## config.mk

```make
export PLATFORM = ihp-sg13g2
export DESIGN_NAME = dm_ctrl
export DESIGN_NICKNAME = d
export VERILOG_FILES = /design/src/rtl/dm_pkg.sv /design/src/rtl/dm_parity.sv /design/src/rtl/dm_ctrl.sv
export SDC_FILE = /design/constraint.sdc
export NUM_CORES = 1
export LEC_CHECK = 0
export ABC_AREA = 1
export BUFFER_PORTS_ARGS = -buffer_cell sg13g2_buf_4
export CAP_MARGIN = 10
export CORE_MARGIN = 17
export CORE_UTILIZATION = 30
export CTS_BUF_LIST = sg13g2_buf_2
export DETAILED_ROUTE_END_ITERATION = 6
export PLACE_DENSITY = 0.53
export SLEW_MARGIN = 5
export SYNTH_ARGS = -nofsm -noshare
export SYNTH_HDL_FRONTEND = slang
export SYNTH_SLANG_ARGS = --single-unit
```

## constraint.sdc

```tcl
create_clock -name clock -period 1.16 [get_ports clock]
set_input_delay 0.232 -clock clock [delete_from_list [all_inputs] [get_ports clock]]
set_output_delay 0.232 -clock clock [all_outputs]
set_load 0.1 [all_outputs]
```

## src/rtl/dm_pkg.sv

```systemverilog
// Shared types and defaults for the data-memory access controller.
// Optional feature macro: PARITY_CHK_EN. When it is defined, the SRAM word
// carries one extra even-parity bit (PAR_W = 1). Otherwise PAR_W = 0.
package dm_pkg;

  typedef enum logic [1:0] {
    IDLE,
    ACCESS,
    DONE
  } dm_state_e;

  localparam int unsigned DM_ADDR_W = 20;
  localparam int unsigned DM_DATA_W = 8;
  localparam int unsigned WAIT_W    = 4;

`ifdef PARITY_CHK_EN
  localparam int unsigned PAR_W = 1;
`else
  localparam int unsigned PAR_W = 0;
`endif

endpackage

```

## src/rtl/dm_parity.sv

```systemverilog
// Even-parity generator/checker for the SRAM word (used only with PARITY_CHK_EN).
// Ports:
//   wr_data  in  DATA_W    data word about to be written
//   wr_par   out 1         even-parity bit to store alongside wr_data
//   rd_word  in  DATA_W+1  word read back from SRAM, parity in the MSB
//   rd_bad   out 1         high when rd_word fails the even-parity check
module dm_parity #(
  parameter int unsigned DATA_W = 8
) (
  input  logic [DATA_W-1:0] wr_data,
  output logic              wr_par,
  input  logic [DATA_W:0]   rd_word,
  output logic              rd_bad
);

  // Even parity: the stored bit makes the XOR of the whole word zero.
  assign wr_par = ^wr_data;
  assign rd_bad = ^rd_word;

endmodule

```

## src/rtl/dm_ctrl.sv

```systemverilog
// Data-memory access controller: accepts a read or write request from the
// address register, runs a wait-stated single-port SRAM access and retires it
// with a one-cycle done pulse. busy stalls the control unit meanwhile.
// Optional feature macro: PARITY_CHK_EN (even parity on the SRAM word).
// Ports:
//   clock, rst           clock and asynchronous active-high reset
//   dm_addr, dm_r, dm_wr request address and read/write strobes
//   wr_data              write data sampled with dm_wr
//   rd_data              last read word, held until the next read
//   busy, done           access in progress / retire pulse
//   addr_err, conflict   out-of-range access / simultaneous r+wr pulses
//   mem_ce, mem_we       SRAM chip and write enables
//   mem_addr, mem_wdata  latched SRAM address and write word
//   mem_rdata            SRAM read word, valid on the final access cycle
//   par_err              parity error pulse with done (0 without PARITY_CHK_EN)
module dm_ctrl
  import dm_pkg::*;
#(
  parameter int unsigned ADDR_W   = DM_ADDR_W,
  parameter int unsigned DATA_W   = DM_DATA_W,
  parameter int unsigned DEPTH    = 1048576,
  parameter int unsigned WAIT_CYC = 2
) (
  input  logic                    clock,
  input  logic                    rst,
  input  logic [ADDR_W-1:0]       dm_addr,
  input  logic                    dm_r,
  input  logic                    dm_wr,
  input  logic [DATA_W-1:0]       wr_data,
  output logic [DATA_W-1:0]       rd_data,
  output logic                    busy,
  output logic                    done,
  output logic                    addr_err,
  output logic                    conflict,
  output logic                    mem_ce,
  output logic                    mem_we,
  output logic [ADDR_W-1:0]       mem_addr,
  output logic [DATA_W+PAR_W-1:0] mem_wdata,
  input  logic [DATA_W+PAR_W-1:0] mem_rdata,
  output logic                    par_err
);

  localparam int unsigned MW = DATA_W + PAR_W;

  dm_state_e         state_q, state_d;
  logic [WAIT_W-1:0] cnt_q, cnt_d;
  logic [ADDR_W-1:0] mem_addr_q, mem_addr_d;
  logic [MW-1:0]     mem_wdata_q, mem_wdata_d;
  logic [DATA_W-1:0] rd_data_q, rd_data_d;
  logic              busy_q, busy_d;
  logic              done_q, done_d;
  logic              addr_err_q, addr_err_d;
  logic              conflict_q, conflict_d;
  logic              mem_ce_q, mem_ce_d;
  logic              mem_we_q, mem_we_d;
  logic              par_err_d;
  logic [MW-1:0]     wr_word;
  logic              rd_par_bad;
  logic              out_of_range;

`ifdef PARITY_CHK_EN
  logic wr_par;
  logic par_err_q;

  dm_parity #(.DATA_W(DATA_W)) u_parity (
    .wr_data (wr_data),
    .wr_par  (wr_par),
    .rd_word (mem_rdata),
    .rd_bad  (rd_par_bad)
  );

  assign wr_word = {wr_par, wr_data};
  assign par_err = par_err_q;
`else
  assign wr_word    = wr_data;
  assign rd_par_bad = 1'b0;
  assign par_err    = 1'b0;
`endif

  // Widened so the compare also works when DEPTH equals 2**ADDR_W.
  assign out_of_range = 33'(dm_addr) >= 33'(DEPTH);

  always_comb begin
    state_d     = state_q;
    cnt_d       = cnt_q;
    mem_addr_d  = mem_addr_q;
    mem_wdata_d = mem_wdata_q;
    rd_data_d   = rd_data_q;
    busy_d      = 1'b0;
    done_d      = 1'b0;
    addr_err_d  = 1'b0;
    conflict_d  = 1'b0;
    mem_ce_d    = 1'b0;
    mem_we_d    = 1'b0;
    par_err_d   = 1'b0;
    unique case (state_q)
      IDLE: begin
        if (dm_r || dm_wr) begin
          mem_addr_d  = dm_addr;
          mem_wdata_d = wr_word;
          conflict_d  = dm_r && dm_wr;
          if (out_of_range) begin
            state_d    = DONE;
            done_d     = 1'b1;
            addr_err_d = 1'b1;
          end else begin
            state_d  = ACCESS;
            busy_d   = 1'b1;
            mem_ce_d = 1'b1;
            // Write wins when both strobes are set.
            mem_we_d = dm_wr;
            cnt_d    = WAIT_W'(WAIT_CYC);
          end
        end
      end
      ACCESS: begin
        if (cnt_q == '0) begin
          state_d = DONE;
          done_d  = 1'b1;
          if (!mem_we_q) begin
            rd_data_d = mem_rdata[DATA_W-1:0];
            par_err_d = rd_par_bad;
          end
        end else begin
          cnt_d    = cnt_q - WAIT_W'(1);
          busy_d   = 1'b1;
          mem_ce_d = 1'b1;
          mem_we_d = mem_we_q;
        end
      end
      DONE: begin
        // Requests in the done cycle are dropped; IDLE accepts from next cycle.
        state_d = IDLE;
      end
      default: state_d = IDLE;
    endcase
  end

  always_ff @(posedge clock or posedge rst) begin
    if (rst) begin
      state_q     <= IDLE;
      cnt_q       <= '0;
      mem_addr_q  <= '0;
      mem_wdata_q <= '0;
      rd_data_q   <= '0;
      busy_q      <= 1'b0;
      done_q      <= 1'b0;
      addr_err_q  <= 1'b0;
      conflict_q  <= 1'b0;
      mem_ce_q    <= 1'b0;
      mem_we_q    <= 1'b0;
    end else begin
      state_q     <= state_d;
      cnt_q       <= cnt_d;
      mem_addr_q  <= mem_addr_d;
      mem_wdata_q <= mem_wdata_d;
      rd_data_q   <= rd_data_d;
      busy_q      <= busy_d;
      done_q      <= done_d;
      addr_err_q  <= addr_err_d;
      conflict_q  <= conflict_d;
      mem_ce_q    <= mem_ce_d;
      mem_we_q    <= mem_we_d;
    end
  end

`ifdef PARITY_CHK_EN
  always_ff @(posedge clock or posedge rst) begin
    if (rst) par_err_q <= 1'b0;
    else     par_err_q <= par_err_d;
  end
`else
  logic unused_par;
  assign unused_par = par_err_d ^ rd_par_bad;
`endif

  assign rd_data   = rd_data_q;
  assign busy      = busy_q;
  assign done      = done_q;
  assign addr_err  = addr_err_q;
  assign conflict  = conflict_q;
  assign mem_ce    = mem_ce_q;
  assign mem_we    = mem_we_q;
  assign mem_addr  = mem_addr_q;
  assign mem_wdata = mem_wdata_q;

endmodule

```

* After elaboration in Yosys (flattened, before gate mapping) *
Index checks and enable logic that the tools add are counted.

cells by class
  add/sub/neg operators = 1
  eq/ne operators = 4
  multiplexer cells = 16
  bitwise gates (word level) = 1
  reduce and logical (&&, ||, !) cells = 9

operator list
  kind                                                 count
  2-to-1 mux 1 bit                                     8
  2-to-1 mux 4 bit                                     2
  one-hot mux 4 bit (2 select lines)                   1
  != test 2 bit, second input constant                 3
  AND reduction 3 bit                                  2
  logical NOT 4 bit                                    1
  2-to-1 mux 2 bit                                     2
  one-hot mux 1 bit (2 select lines)                   2
  one-hot mux 2 bit (2 select lines)                   1
  AND reduction 2 bit                                  2
  subtractor 4 x 1 -> 4 bit, second input constant     1
  equality test 2 x 1 -> 1 bit, second input constant  1
  logical NOT 2 bit                                    1
  nonzero test 2 bit                                   1
  logical AND 1 bit                                    1
  logical OR 1 bit                                     1
  NOT 1 bit                                            1

word-level totals
  register bits after elaboration = 46
  input bits = 40
  output and inout port bits = 43
  word-level logic and storage cells = 40

* Depth between registers and ports, before layout *
Gate-level depths: netlist of run 1.

  word-level depth = 3
  mapped depth = 6
  depth with buffers taken out = 6

* Worst setup path before layout of run 1 *
Ideal clock, no wire load.

  path type = reg-to-reg
  start = register mem_we_q (netlist: mem_we)
  end = register rd_data_q[0] (netlist: rd_data[0])
  setup time = 0.119 ns
  arrival = 1.002 ns
  required time = 1.041 ns
  setup slack = 0.039 ns
  stages on the path, launching flop included = 6
  buffers on the path = 1
  clock period less this slack = 1.121 ns
  cells stage by stage = dfrbpq_1 > inv_1 > nand4_1 > buf_1 > nand2_1 > nand2_1

between the ends
  word-level cells in the longest chain between the ends = 2

RTL lines
  item                           RTL line        source
  from (decl)                    dm_ctrl.sv:55   logic mem_we_q, mem_we_d;
  from (signal assigned)         dm_ctrl.sv:163  mem_we_q <= mem_we_d;
  NOT 1 bit (no line)            -
  AND reduction 3 bit (no line)  -
  to (signal assigned)           dm_ctrl.sv:157  rd_data_q <= rd_data_d;
  to (decl)                      dm_ctrl.sv:49   logic [DATA_W-1:0] rd_data_q, rd_data_d;

Every way passes these cells.
A chain may end at the register's enable or synchronous reset.

* Worst setup path in the final report of run 1 *
  start = register state_q[0]
  end = register rd_data_q[2] (netlist: rd_data[2])

between the ends
  word-level cells in the longest chain between the ends = 2

RTL lines
  item                           RTL line        source
  from (decl)                    dm_ctrl.sv:45   dm_state_e state_q, state_d;
  from (signal assigned)         dm_ctrl.sv:153  state_q <= state_d;
  equality test 2 x 1 -> 1 bit   dm_ctrl.sv:96   unique case (state_q)
  AND reduction 3 bit (no line)  -

Every way passes these cells.

==> results of run 1 <==
==> worst min-delay path: stages <==
cell,delay (ps)
buf_4,60
inv_1,40
nor2_1,30
==> sequential cells by signal, indices dropped and copies added (netlist names) <==
signal	cells
cnt_q	4
rd_data	8
mem_wdata	8
mem_ce	1
mem_addr	20
conflict	1
done	1
mem_we	1
state_q	2
==> placed cells by master (no fill, tap or decap), drive strengths merged <==
| cell | instances |
|---|---|
| tielo | 2 |
| nand3 | 13 |
| nand2 | 29 |
| nor3 | 1 |
| inv | 11 |
| nand2b | 1 |
| buf | 104 |
| o21ai | 2 |
| dfrbpq | 46 |
| mux2 | 28 |
| nand3b | 1 |
| nand4 | 3 |
| a21oi | 1 |
| nor2 | 6 |
==> final cells by class <==
type / count / area share [%]
clock buffer: 9 / 1.75
clock inverter: 2 / 0.233
inverter: 9 / 1.09
multi-input combinational: 85 / 21.1
sequential: 46 / 48.2
tie: 2 / 0.311
timing repair buffer: 95 / 27.3
==> layer usage <==
layer / global-route usage, % / wire length, microns
Metal2: 13.5 / 3860
Metal3: 7.61 / 2970
Metal4: 0 / 0
Metal5: 0 / 0
==> worst paths after layout <==
check,startpoint,endpoint,slack (ps),depth (start not counted)
worst max-delay path,state_q[0],rd_data[2],150,7
worst min-delay path,dm_r,conflict,130,3
worst max register to register,state_q[0],rd_data[2],150,7
worst min register to register,rd_data[1],rd_data[1],290,2
max in group asynchronous,rst,rd_data[7],610,4
min in group asynchronous,rst,cnt_q[2],230,2
==> through the flow <==
step                setup slack [ps]  util [%]  hold slack [ps]  total power (W)
global route                    29.2      43.6             91.8          0.00871
floorplan                       38.8         -              281          0.00675
finish                           152      43.6              127          0.00833
CTS                              137      43.6              115          0.00843
global placement                 172      42.7              278          0.00794
detailed placement               140      42.7              283          0.00795
==> kinds of logic (layout without fill, tap and decap cells) <==
group	count (synthesis)	count (layout)	synth area share, %
DFF	46	46	67.0
and+or+nand+nor	54	54	13.4
AOI/OAI and AO/OA	3	3	0.809
other	1	2	0.216
muxes	28	28	15.1
buffers and inverters	16	115	3.45
==> where the power goes <==
group / internal (W) / switching, W / total, W
Sequential: 0.00318 / 0.000273 / 0.00346
Clock: 0.000159 / 0.000325 / 0.000484
Combinational: 0.00133 / 0.00306 / 0.00439
Total: 0.00467 / 0.00366 / 0.00833
==> flow_summary.yaml, run 1 <==
outcome:
  status: "finished clean"
synthesis:
  syn-cell-area_sq_um: 3360
  ys_seq_area_share_pct: 67.0
  postSynthAreaPerCell_sq_um: 22.7
  synthTopCellsByCount: "dfrbpq_1 (46), mux2_1 (28), nand2_1 (27)"
  synth_cell_types: 18
  synthTopCellsByArea: "dfrbpq_1 (67%), mux2_1 (15%), nand2_1 (5.8%)"
  yosysTopAreaCellShare_pct: 67.0
  ys_seq_elements: 46
  postSynthCellCount: 148
  synth_top_area_cell: "dfrbpq_1"
  synth_warnings: 1
  synth_ff_type: "dfrbpq_1"
  synth.most_common_cell: "dfrbpq_1"
routing:
  drtIter0Drc: 44
  drt-pass1-iter-count: 4
  wire_per_inst_microns: 27.5
  dr_total_vias: 1300
  drc: 0
  wl_microns: 6830
  drt-vias-per-instance: 5.24
  antenna_left: 0
setup_path:
  critPathTopFamily: "simple AND/OR/NAND/NOR gates"
  cpPeakStageDelay_ps: 230
  worstSetupPathType: "reg2reg"
  crit_buf_inv: 3
  start_kind: "flop"
  cpMostUsedCell: "inv_1"
  cp_max_fo: 8
  crit_required_ps: 1300
  cp-end-kind: "flop"
  critPathArrivalTime_ps: 1150
  cp_cell_sequence: "inv_1, nor2_1, inv_1, nor2_2, buf_2, nand3_1, nand2_1"
  cp_slowest_cell: "dfrbpq_1"
grt:
  grt_max_degree: 9
  antenna_found_initial: 0
  grt.overflow.total: 0
  grt_util_all_layers_pct: 5.09
  grt_first_pass_wirelength_microns: 10600
  grt_pass1_vias: 1481
clocking:
  postCtsSetupBuffers: 0
  cts_hold_buf: 0
  clk_pin_slew_ps: 70
  clock_sinks: 46
  clk_latency_ps: 260
  cts_buffers: 9
  clk_path_buf_depth: 2
  cts-resized-gates: 0
  cts_tree: "done"
  htree_levels: 3
  cts_root_buffer: "buf_2"
floorplan:
  taps: 0
  rows: 27
  core_sq_um: 10700
  dieArea_sq_um: 19600
  die-height_microns: 140
  pin_count: 83
  start_util_pct: 31.3
  die_w_microns: 140
sta:
  drv_fanout: 0
  relSlewSlack_pct: 91.2
  setup_viol: 0
  hold_viol: 0
  maxSlewViolCount: 0
  finalCriticalPeriod_ps: 1010
  rsz0062_at_grt: "false"
  period_share_pct: 86.9
  fmax_ghz: 0.992
  final.setup.tns_ps: 0
  tightest_slew_ps: 221
  clock_skew_ps: 10.5
placement:
  finalWeightedCongestion: 0.531
  io_buffers: 80
  hpwl_microns: 5530
  dp.cells: 237
  dpl_cell_area_sq_um: 4580
power:
  power_density_nw_per_um2: 1780
  ir_drop_mv: 13.8
  leakagePower_nw: 411
final_layout:
  finalInstanceArea_sq_um: 4670
  fin_cells: 248
  nFillCells: 655
  finalNetCount: 288
  diodes: 0
  drive_above_1_share_pct: 39.5
  multiInputGateArea_sq_um: 985
  area_growth_syn_to_layout_pct: 39.0
  ff_latch_area_sq_um: 2250
worst_hold_path:
  min_path_type: "in2reg"
run:
  drv_cap: 0
Note: power is estimated with default switching activity, not from simulation.
==> run 2: changes to the inputs <==
--- a/config.mk
+++ b/config.mk
@@ -5,7 +5,6 @@
 export SDC_FILE = /design/constraint.sdc
 export NUM_CORES = 1
 export LEC_CHECK = 0
-export ABC_AREA = 1
 export BUFFER_PORTS_ARGS = -buffer_cell sg13g2_buf_4
 export CAP_MARGIN = 10
 export CORE_MARGIN = 17
==> run 2 against run 1 <==
Effect of this change:
- sequential power is essentially flat
- power up 1.1%
- first-iteration DRC count rose by 48%
- largest cell class unchanged
==> flow_summary.yaml, run 2 <==
clocking:
  clk_path_buf_depth: 2
  cts-resized-gates: 0
  postCtsSetupBuffers: 0
  cts_hold_buf: 0
  cts_buffers: 9
  clk_pin_slew_ps: 60
  clk_latency_ps: 250
  cts_tree: "done"
  htree_levels: 3
  clock_sinks: 46
  cts_root_buffer: "buf_2"
sta:
  clock_skew_ps: 5.95
  tightest_slew_ps: 218
  period_share_pct: 91.0
  maxSlewViolCount: 0
  relSlewSlack_pct: 91.3
  drv_fanout: 0
  finalCriticalPeriod_ps: 1060
  rsz0062_at_grt: "false"
  final.setup.tns_ps: 0
  fmax_ghz: 0.948
  hold_viol: 0
  setup_viol: 0
synthesis:
  yosysTopAreaCellShare_pct: 69.1
  synth_top_area_cell: "dfrbpq_1"
  ys_seq_elements: 46
  synthTopCellsByCount: "dfrbpq_1 (46), mux2_1 (36), nand3_1 (5), nor2_1 (5), buf_1 (4)"
  postSynthCellCount: 121
  postSynthAreaPerCell_sq_um: 26.9
  synth.most_common_cell: "dfrbpq_1"
  ys_seq_area_share_pct: 69.1
  synth_cell_types: 20
  synthTopCellsByArea: "dfrbpq_1 (69%), mux2_1 (20%), nand3_1 (1.4%)"
  synth_warnings: 1
  syn-cell-area_sq_um: 3260
  synth_ff_type: "dfrbpq_1"
routing:
  dr_wl_metal3_microns: 2420
  drc: 0
  drt-pass1-iter-count: 4
  wire_per_inst_microns: 29.6
  dr_total_vias: 1207
  drt-vias-per-instance: 5.44
  route.metal4.wl_microns: 31
  drtIter0Drc: 65
  wl_metal2_microns: 4120
  antenna_left: 0
  wl_microns: 6570
setup_path:
  cp_max_fo: 8
  start_kind: "flop"
  rrSetupSlack_ps: 100
  worstSetupPathType: "reg2reg"
  reg2reg_from: "cnt_q[0]"
  startpoint: "cnt_q[0]"
  cp-end-kind: "flop"
  crit_required_ps: 1300
  critPathArrivalTime_ps: 1190
power:
  ir_drop_mv: 10.2
  total_power_w: 0.00843
  power_density_nw_per_um2: 1820
  leakagePower_nw: 410
final_layout:
  area_growth_syn_to_layout_pct: 41.8
  final_cell_mix: "buf_4 (80), dfrbpq_1 (46), mux2_1 (36), buf_2 (16), buf_1 (7)"
  finalNetCount: 262
  diodes: 0
  largest_register_ffs: 20
  final_common_cell: "buf_4"
  drive_above_1_share_pct: 45.0
floorplan:
  taps: 0
  rows: 27
  die-height_microns: 138
  pin_count: 83
  core_sq_um: 10600
  die_w_microns: 138
  start_util_pct: 30.8
  dieArea_sq_um: 19100
placement:
  hpwl_microns: 5470
  io_buffers: 80
  finalWeightedCongestion: 0.490
run:
  drv_cap: 0
worst_hold_path:
  min_path_type: "in2reg"
  hp-start: "dm_r"
grt:
  grt_pass1_vias: 1386
  antenna_found_initial: 0
  grt_first_pass_wirelength_microns: 10200
  grt_max_degree: 9
  grt_util_all_layers_pct: 4.96
  grt.overflow.total: 0
outcome:
  status: "finished clean"
==> run 2: power breakdown <==
group | internal [W] | total, W | switching, W
clock | 0.000159 | 0.000475 | 0.000316
sequential | 0.00320 | 0.00348 | 0.000282
combinational | 0.00145 | 0.00447 | 0.00302
total | 0.00480 | 0.00843 | 0.00362
==> run 2: worst paths after layout <==
check                          endpoint  depth (start not counted)
max                          rd_data[4]                          5
min                            conflict                          2
max reg2reg                  rd_data[4]                          5
min reg2reg                      mem_we                          1
max in group asynchronous  mem_wdata[2]                          4
min in group asynchronous   mem_addr[7]                          2
==> run 2: cells by family after synthesis <==
| group | Yosys count | synth area share [%] |
|---|---|---|
| simple gates | 21 | 6.01 |
| flops | 46 | 69.1 |
| compound gates | 7 | 2.22 |
| other cells | 1 | 0.223 |
| mux | 36 | 20.0 |
| buf+inv | 10 | 2.39 |
==> run 2: per-stage QoR <==
| step | hold WS [ps] | cells | worst slack (ps) | utilization (%) | area [sq um] |
|---|---|---|---|---|---|
| final | 136 | 222 | 105 | 43.7 | 4620 |
| after CTS | 124 | 222 | 92.4 | 43.7 | 4620 |
| after detailed placement | 267 | 211 | 111 | 42.8 | 4530 |
| after floorplan | 249 | 122 | 64.0 | - | 3270 |
| after global placement | 259 | 211 | 160 | 42.8 | 4530 |
| after global routing | 96.8 | 222 | 24.6 | 43.7 | 4620 |
==> run 2: final cells by class <==
type,count,area [sq um]
Fill cell,615,5960
Sequential cell,46,2250
Timing Repair Buffer,96,1320
Multi-Input combinational cell,64,922
Clock buffer,9,81.6
Inverter,3,18.1
Tie cell,2,14.5
Clock inverter,2,10.9
==> run 2: per-layer routing <==
layer	part of all wire (%)	track usage (%)	vias up
Metal2	63	14.4	547
Metal3	37	6.48	10
Metal1	-	-	650
Metal5	0	0	-
Metal4	0.47	0	0
==> run 2: critical path, cell delays in order, from the launching register on <==
cell      delay (ps)
dfrbpq_1         200
or2_1            130
or3_1            160
nor3_2           100
buf_2            170
mux2_1           190
==> run 3: changes to the inputs <==
--- a/config.mk
+++ b/config.mk
@@ -8,11 +8,12 @@
 export BUFFER_PORTS_ARGS = -buffer_cell sg13g2_buf_4
 export CAP_MARGIN = 10
 export CORE_MARGIN = 17
-export CORE_UTILIZATION = 30
+export CORE_UTILIZATION = 44
 export CTS_BUF_LIST = sg13g2_buf_2
 export DETAILED_ROUTE_END_ITERATION = 6
-export PLACE_DENSITY = 0.53
+export PLACE_DENSITY = 0.75
 export SLEW_MARGIN = 5
 export SYNTH_ARGS = -nofsm -noshare
 export SYNTH_HDL_FRONTEND = slang
+export SYNTH_HIERARCHICAL = 1
 export SYNTH_SLANG_ARGS = --single-unit
==> run 3 against run 2 <==
Effect of this change:
- synthesized area unchanged
- clock power increased by 1%
- first-iteration DRC count increased by 18%
- critical path depth unchanged
- via count increased by 1.6%
- synthesized cell count unchanged
- highest routed layer unchanged
- sequential power about the same
- clock-buffer cell count unchanged
==> flow_summary.yaml, run 3 <==
floorplan:
  pin_count: 83
  dieArea_sq_um: 14400
  core_sq_um: 7110
  start_util_pct: 45.9
  die-height_microns: 120
  rows: 22
  die_w_microns: 120
  taps: 0
synthesis:
  ys_seq_elements: 46
  postSynthCellCount: 121
  synth_top_area_cell: "dfrbpq_1"
  postSynthAreaPerCell_sq_um: 26.9
  synth_cell_types: 20
  synth.most_common_cell: "dfrbpq_1"
  synthTopCellsByCount: "dfrbpq_1 (46), mux2_1 (36), nand3_1 (5), nor2_1 (5), buf_1 (4)"
  synth_warnings: 3
  yosysTopAreaCellShare_pct: 69.1
  synthTopCellsByArea: "dfrbpq_1 (69%), mux2_1 (20%), nand3_1 (1.4%)"
  synth_ff_type: "dfrbpq_1"
  syn-cell-area_sq_um: 3260
  ys_seq_area_share_pct: 69.1
worst_hold_path:
  min_path_type: "in2reg"
setup_path:
  critPathArrivalTime_ps: 1240
  cpPeakStageDelay_ps: 220
  cp_max_fo: 8
  crit_required_ps: 1300
  cp_cell_sequence: "nor2_1, nor2b_1, buf_8, buf_2, mux2_1"
  crit_buf_inv: 2
  worstSetupPathType: "reg2reg"
  start_kind: "flop"
  cp_slowest_cell: "dfrbpq_1"
  cp-end-kind: "flop"
  critPathTopFamily: "simple AND/OR/NAND/NOR gates"
clocking:
  clk_latency_ps: 260
  cts_hold_buf: 0
  cts-resized-gates: 0
  clk_path_buf_depth: 2
  clk_pin_slew_ps: 70
  cts_buffers: 9
  htree_levels: 3
  clock_sinks: 46
  cts_root_buffer: "buf_2"
  cts_tree: "done"
  postCtsSetupBuffers: 0
final_layout:
  diodes: 0
  area_growth_syn_to_layout_pct: 41.6
  finalInstanceArea_sq_um: 4620
  ff_latch_area_sq_um: 2250
  multiInputGateArea_sq_um: 922
  fin_cells: 223
  final_core_util_pct: 65.0
  final_common_cell: "buf_4"
  drive_above_1_share_pct: 43.5
  largest_register_ffs: 20
  final_cell_mix: "buf_4 (81), dfrbpq_1 (46), mux2_1 (36), buf_2 (13), buf_1 (11)"
  nFillCells: 329
  finalNetCount: 263
sta:
  final.setup.tns_ps: 0
  setup_viol: 0
  period_share_pct: 94.8
  drv_fanout: 0
  hold_viol: 0
  maxSlewViolCount: 0
  finalCriticalPeriod_ps: 1100
  clock_skew_ps: 4.86
  fmax_ghz: 0.909
  rsz0062_at_grt: "false"
  tightest_slew_ps: 225
  relSlewSlack_pct: 91.0
grt:
  grt_util_all_layers_pct: 6.76
  grt_max_degree: 9
  antenna_found_initial: 0
  grt_pass1_vias: 1374
  grt_first_pass_wirelength_microns: 10300
  grt.overflow.total: 0
routing:
  drtIter0Drc: 77
  route.metal4.wl_microns: 73
  wl_microns: 6770
  wl_metal2_microns: 3590
  wire_per_inst_microns: 30.4
  dr_wl_metal3_microns: 3100
  drt-vias-per-instance: 5.50
  drt-pass1-iter-count: 4
  antenna_left: 0
  drc: 0
  dr_total_vias: 1226
placement:
  io_buffers: 80
  dpl_cell_area_sq_um: 4520
  finalWeightedCongestion: 0.532
  dp.cells: 212
  hpwl_microns: 5570
run:
  drv_cap: 0
power:
  total_power_w: 0.00845
  ir_drop_mv: 9.98
  leakagePower_nw: 196
  power_density_nw_per_um2: 1830
outcome:
  status: "finished clean"
## run 3: cell types whose count changed in the layout (fill, tap and decap cells not counted), sizes merged
cell	before	now
buf	105	106
## run 3: per-layer routing
metal / track usage (%) / up-vias / share of wire, %
Metal5: 0 / - / 0
Metal4: 0 / 0 / 1.1
Metal3: 10.3 / 8 / 46
Metal2: 17.6 / 559 / 53
Metal1: - / 659 / -
## run 3: cell type report
cell class                 count  share of cell area, %
clock buffer                   9                   1.77
multi-input combinational     64                   20.0
inverter                       3                  0.393
sequential                    46                   48.8
clock inverter                 2                  0.236
tie                            2                  0.314
timing repair buffer          97                   28.5
## run 3: cells by family after synthesis
logic type | share of synthesized area (%)
and+or+nand+nor | 6.01
DFF | 69.1
buffers and inverters | 2.39
muxes | 20.0
AOI/OAI and AO/OA | 2.22
other | 0.223
## run 3: path summary, 6_finish.rpt
check	from	endpoint	slack (ps)	cells after the start
max	state_q[0]	mem_wdata[4]	60	5
min in group asynchronous	rst	cnt_q[2]	220	2
min reg2reg	state_q[1]	mem_we	290	1
max reg2reg	state_q[0]	mem_wdata[4]	60	5
min	dm_wr	conflict	140	2
max in group asynchronous	rst	state_q[1]	600	4
## run 3: worst reg2reg max path, delay by kind of cell, from the launching register on
kind	cells	stage delay [ps]
simple gates	2	290
buf+inv	2	270
flops	1	220
mux	1	200
## run 3: through the flow
step                hold WS, ps  setup slack [ps]
finish                      135              60.3
global route               97.3             0.574
CTS                         125              71.3
detailed placement          279              86.6
global placement            264               140
floorplan                   249              64.0
## run 3: report_power, final
part           switching, W  total (W)  internal [W]
clock              0.000323   0.000482      0.000159
combinational       0.00304    0.00447       0.00144
sequential         0.000296    0.00349       0.00320
total               0.00365    0.00845       0.00480
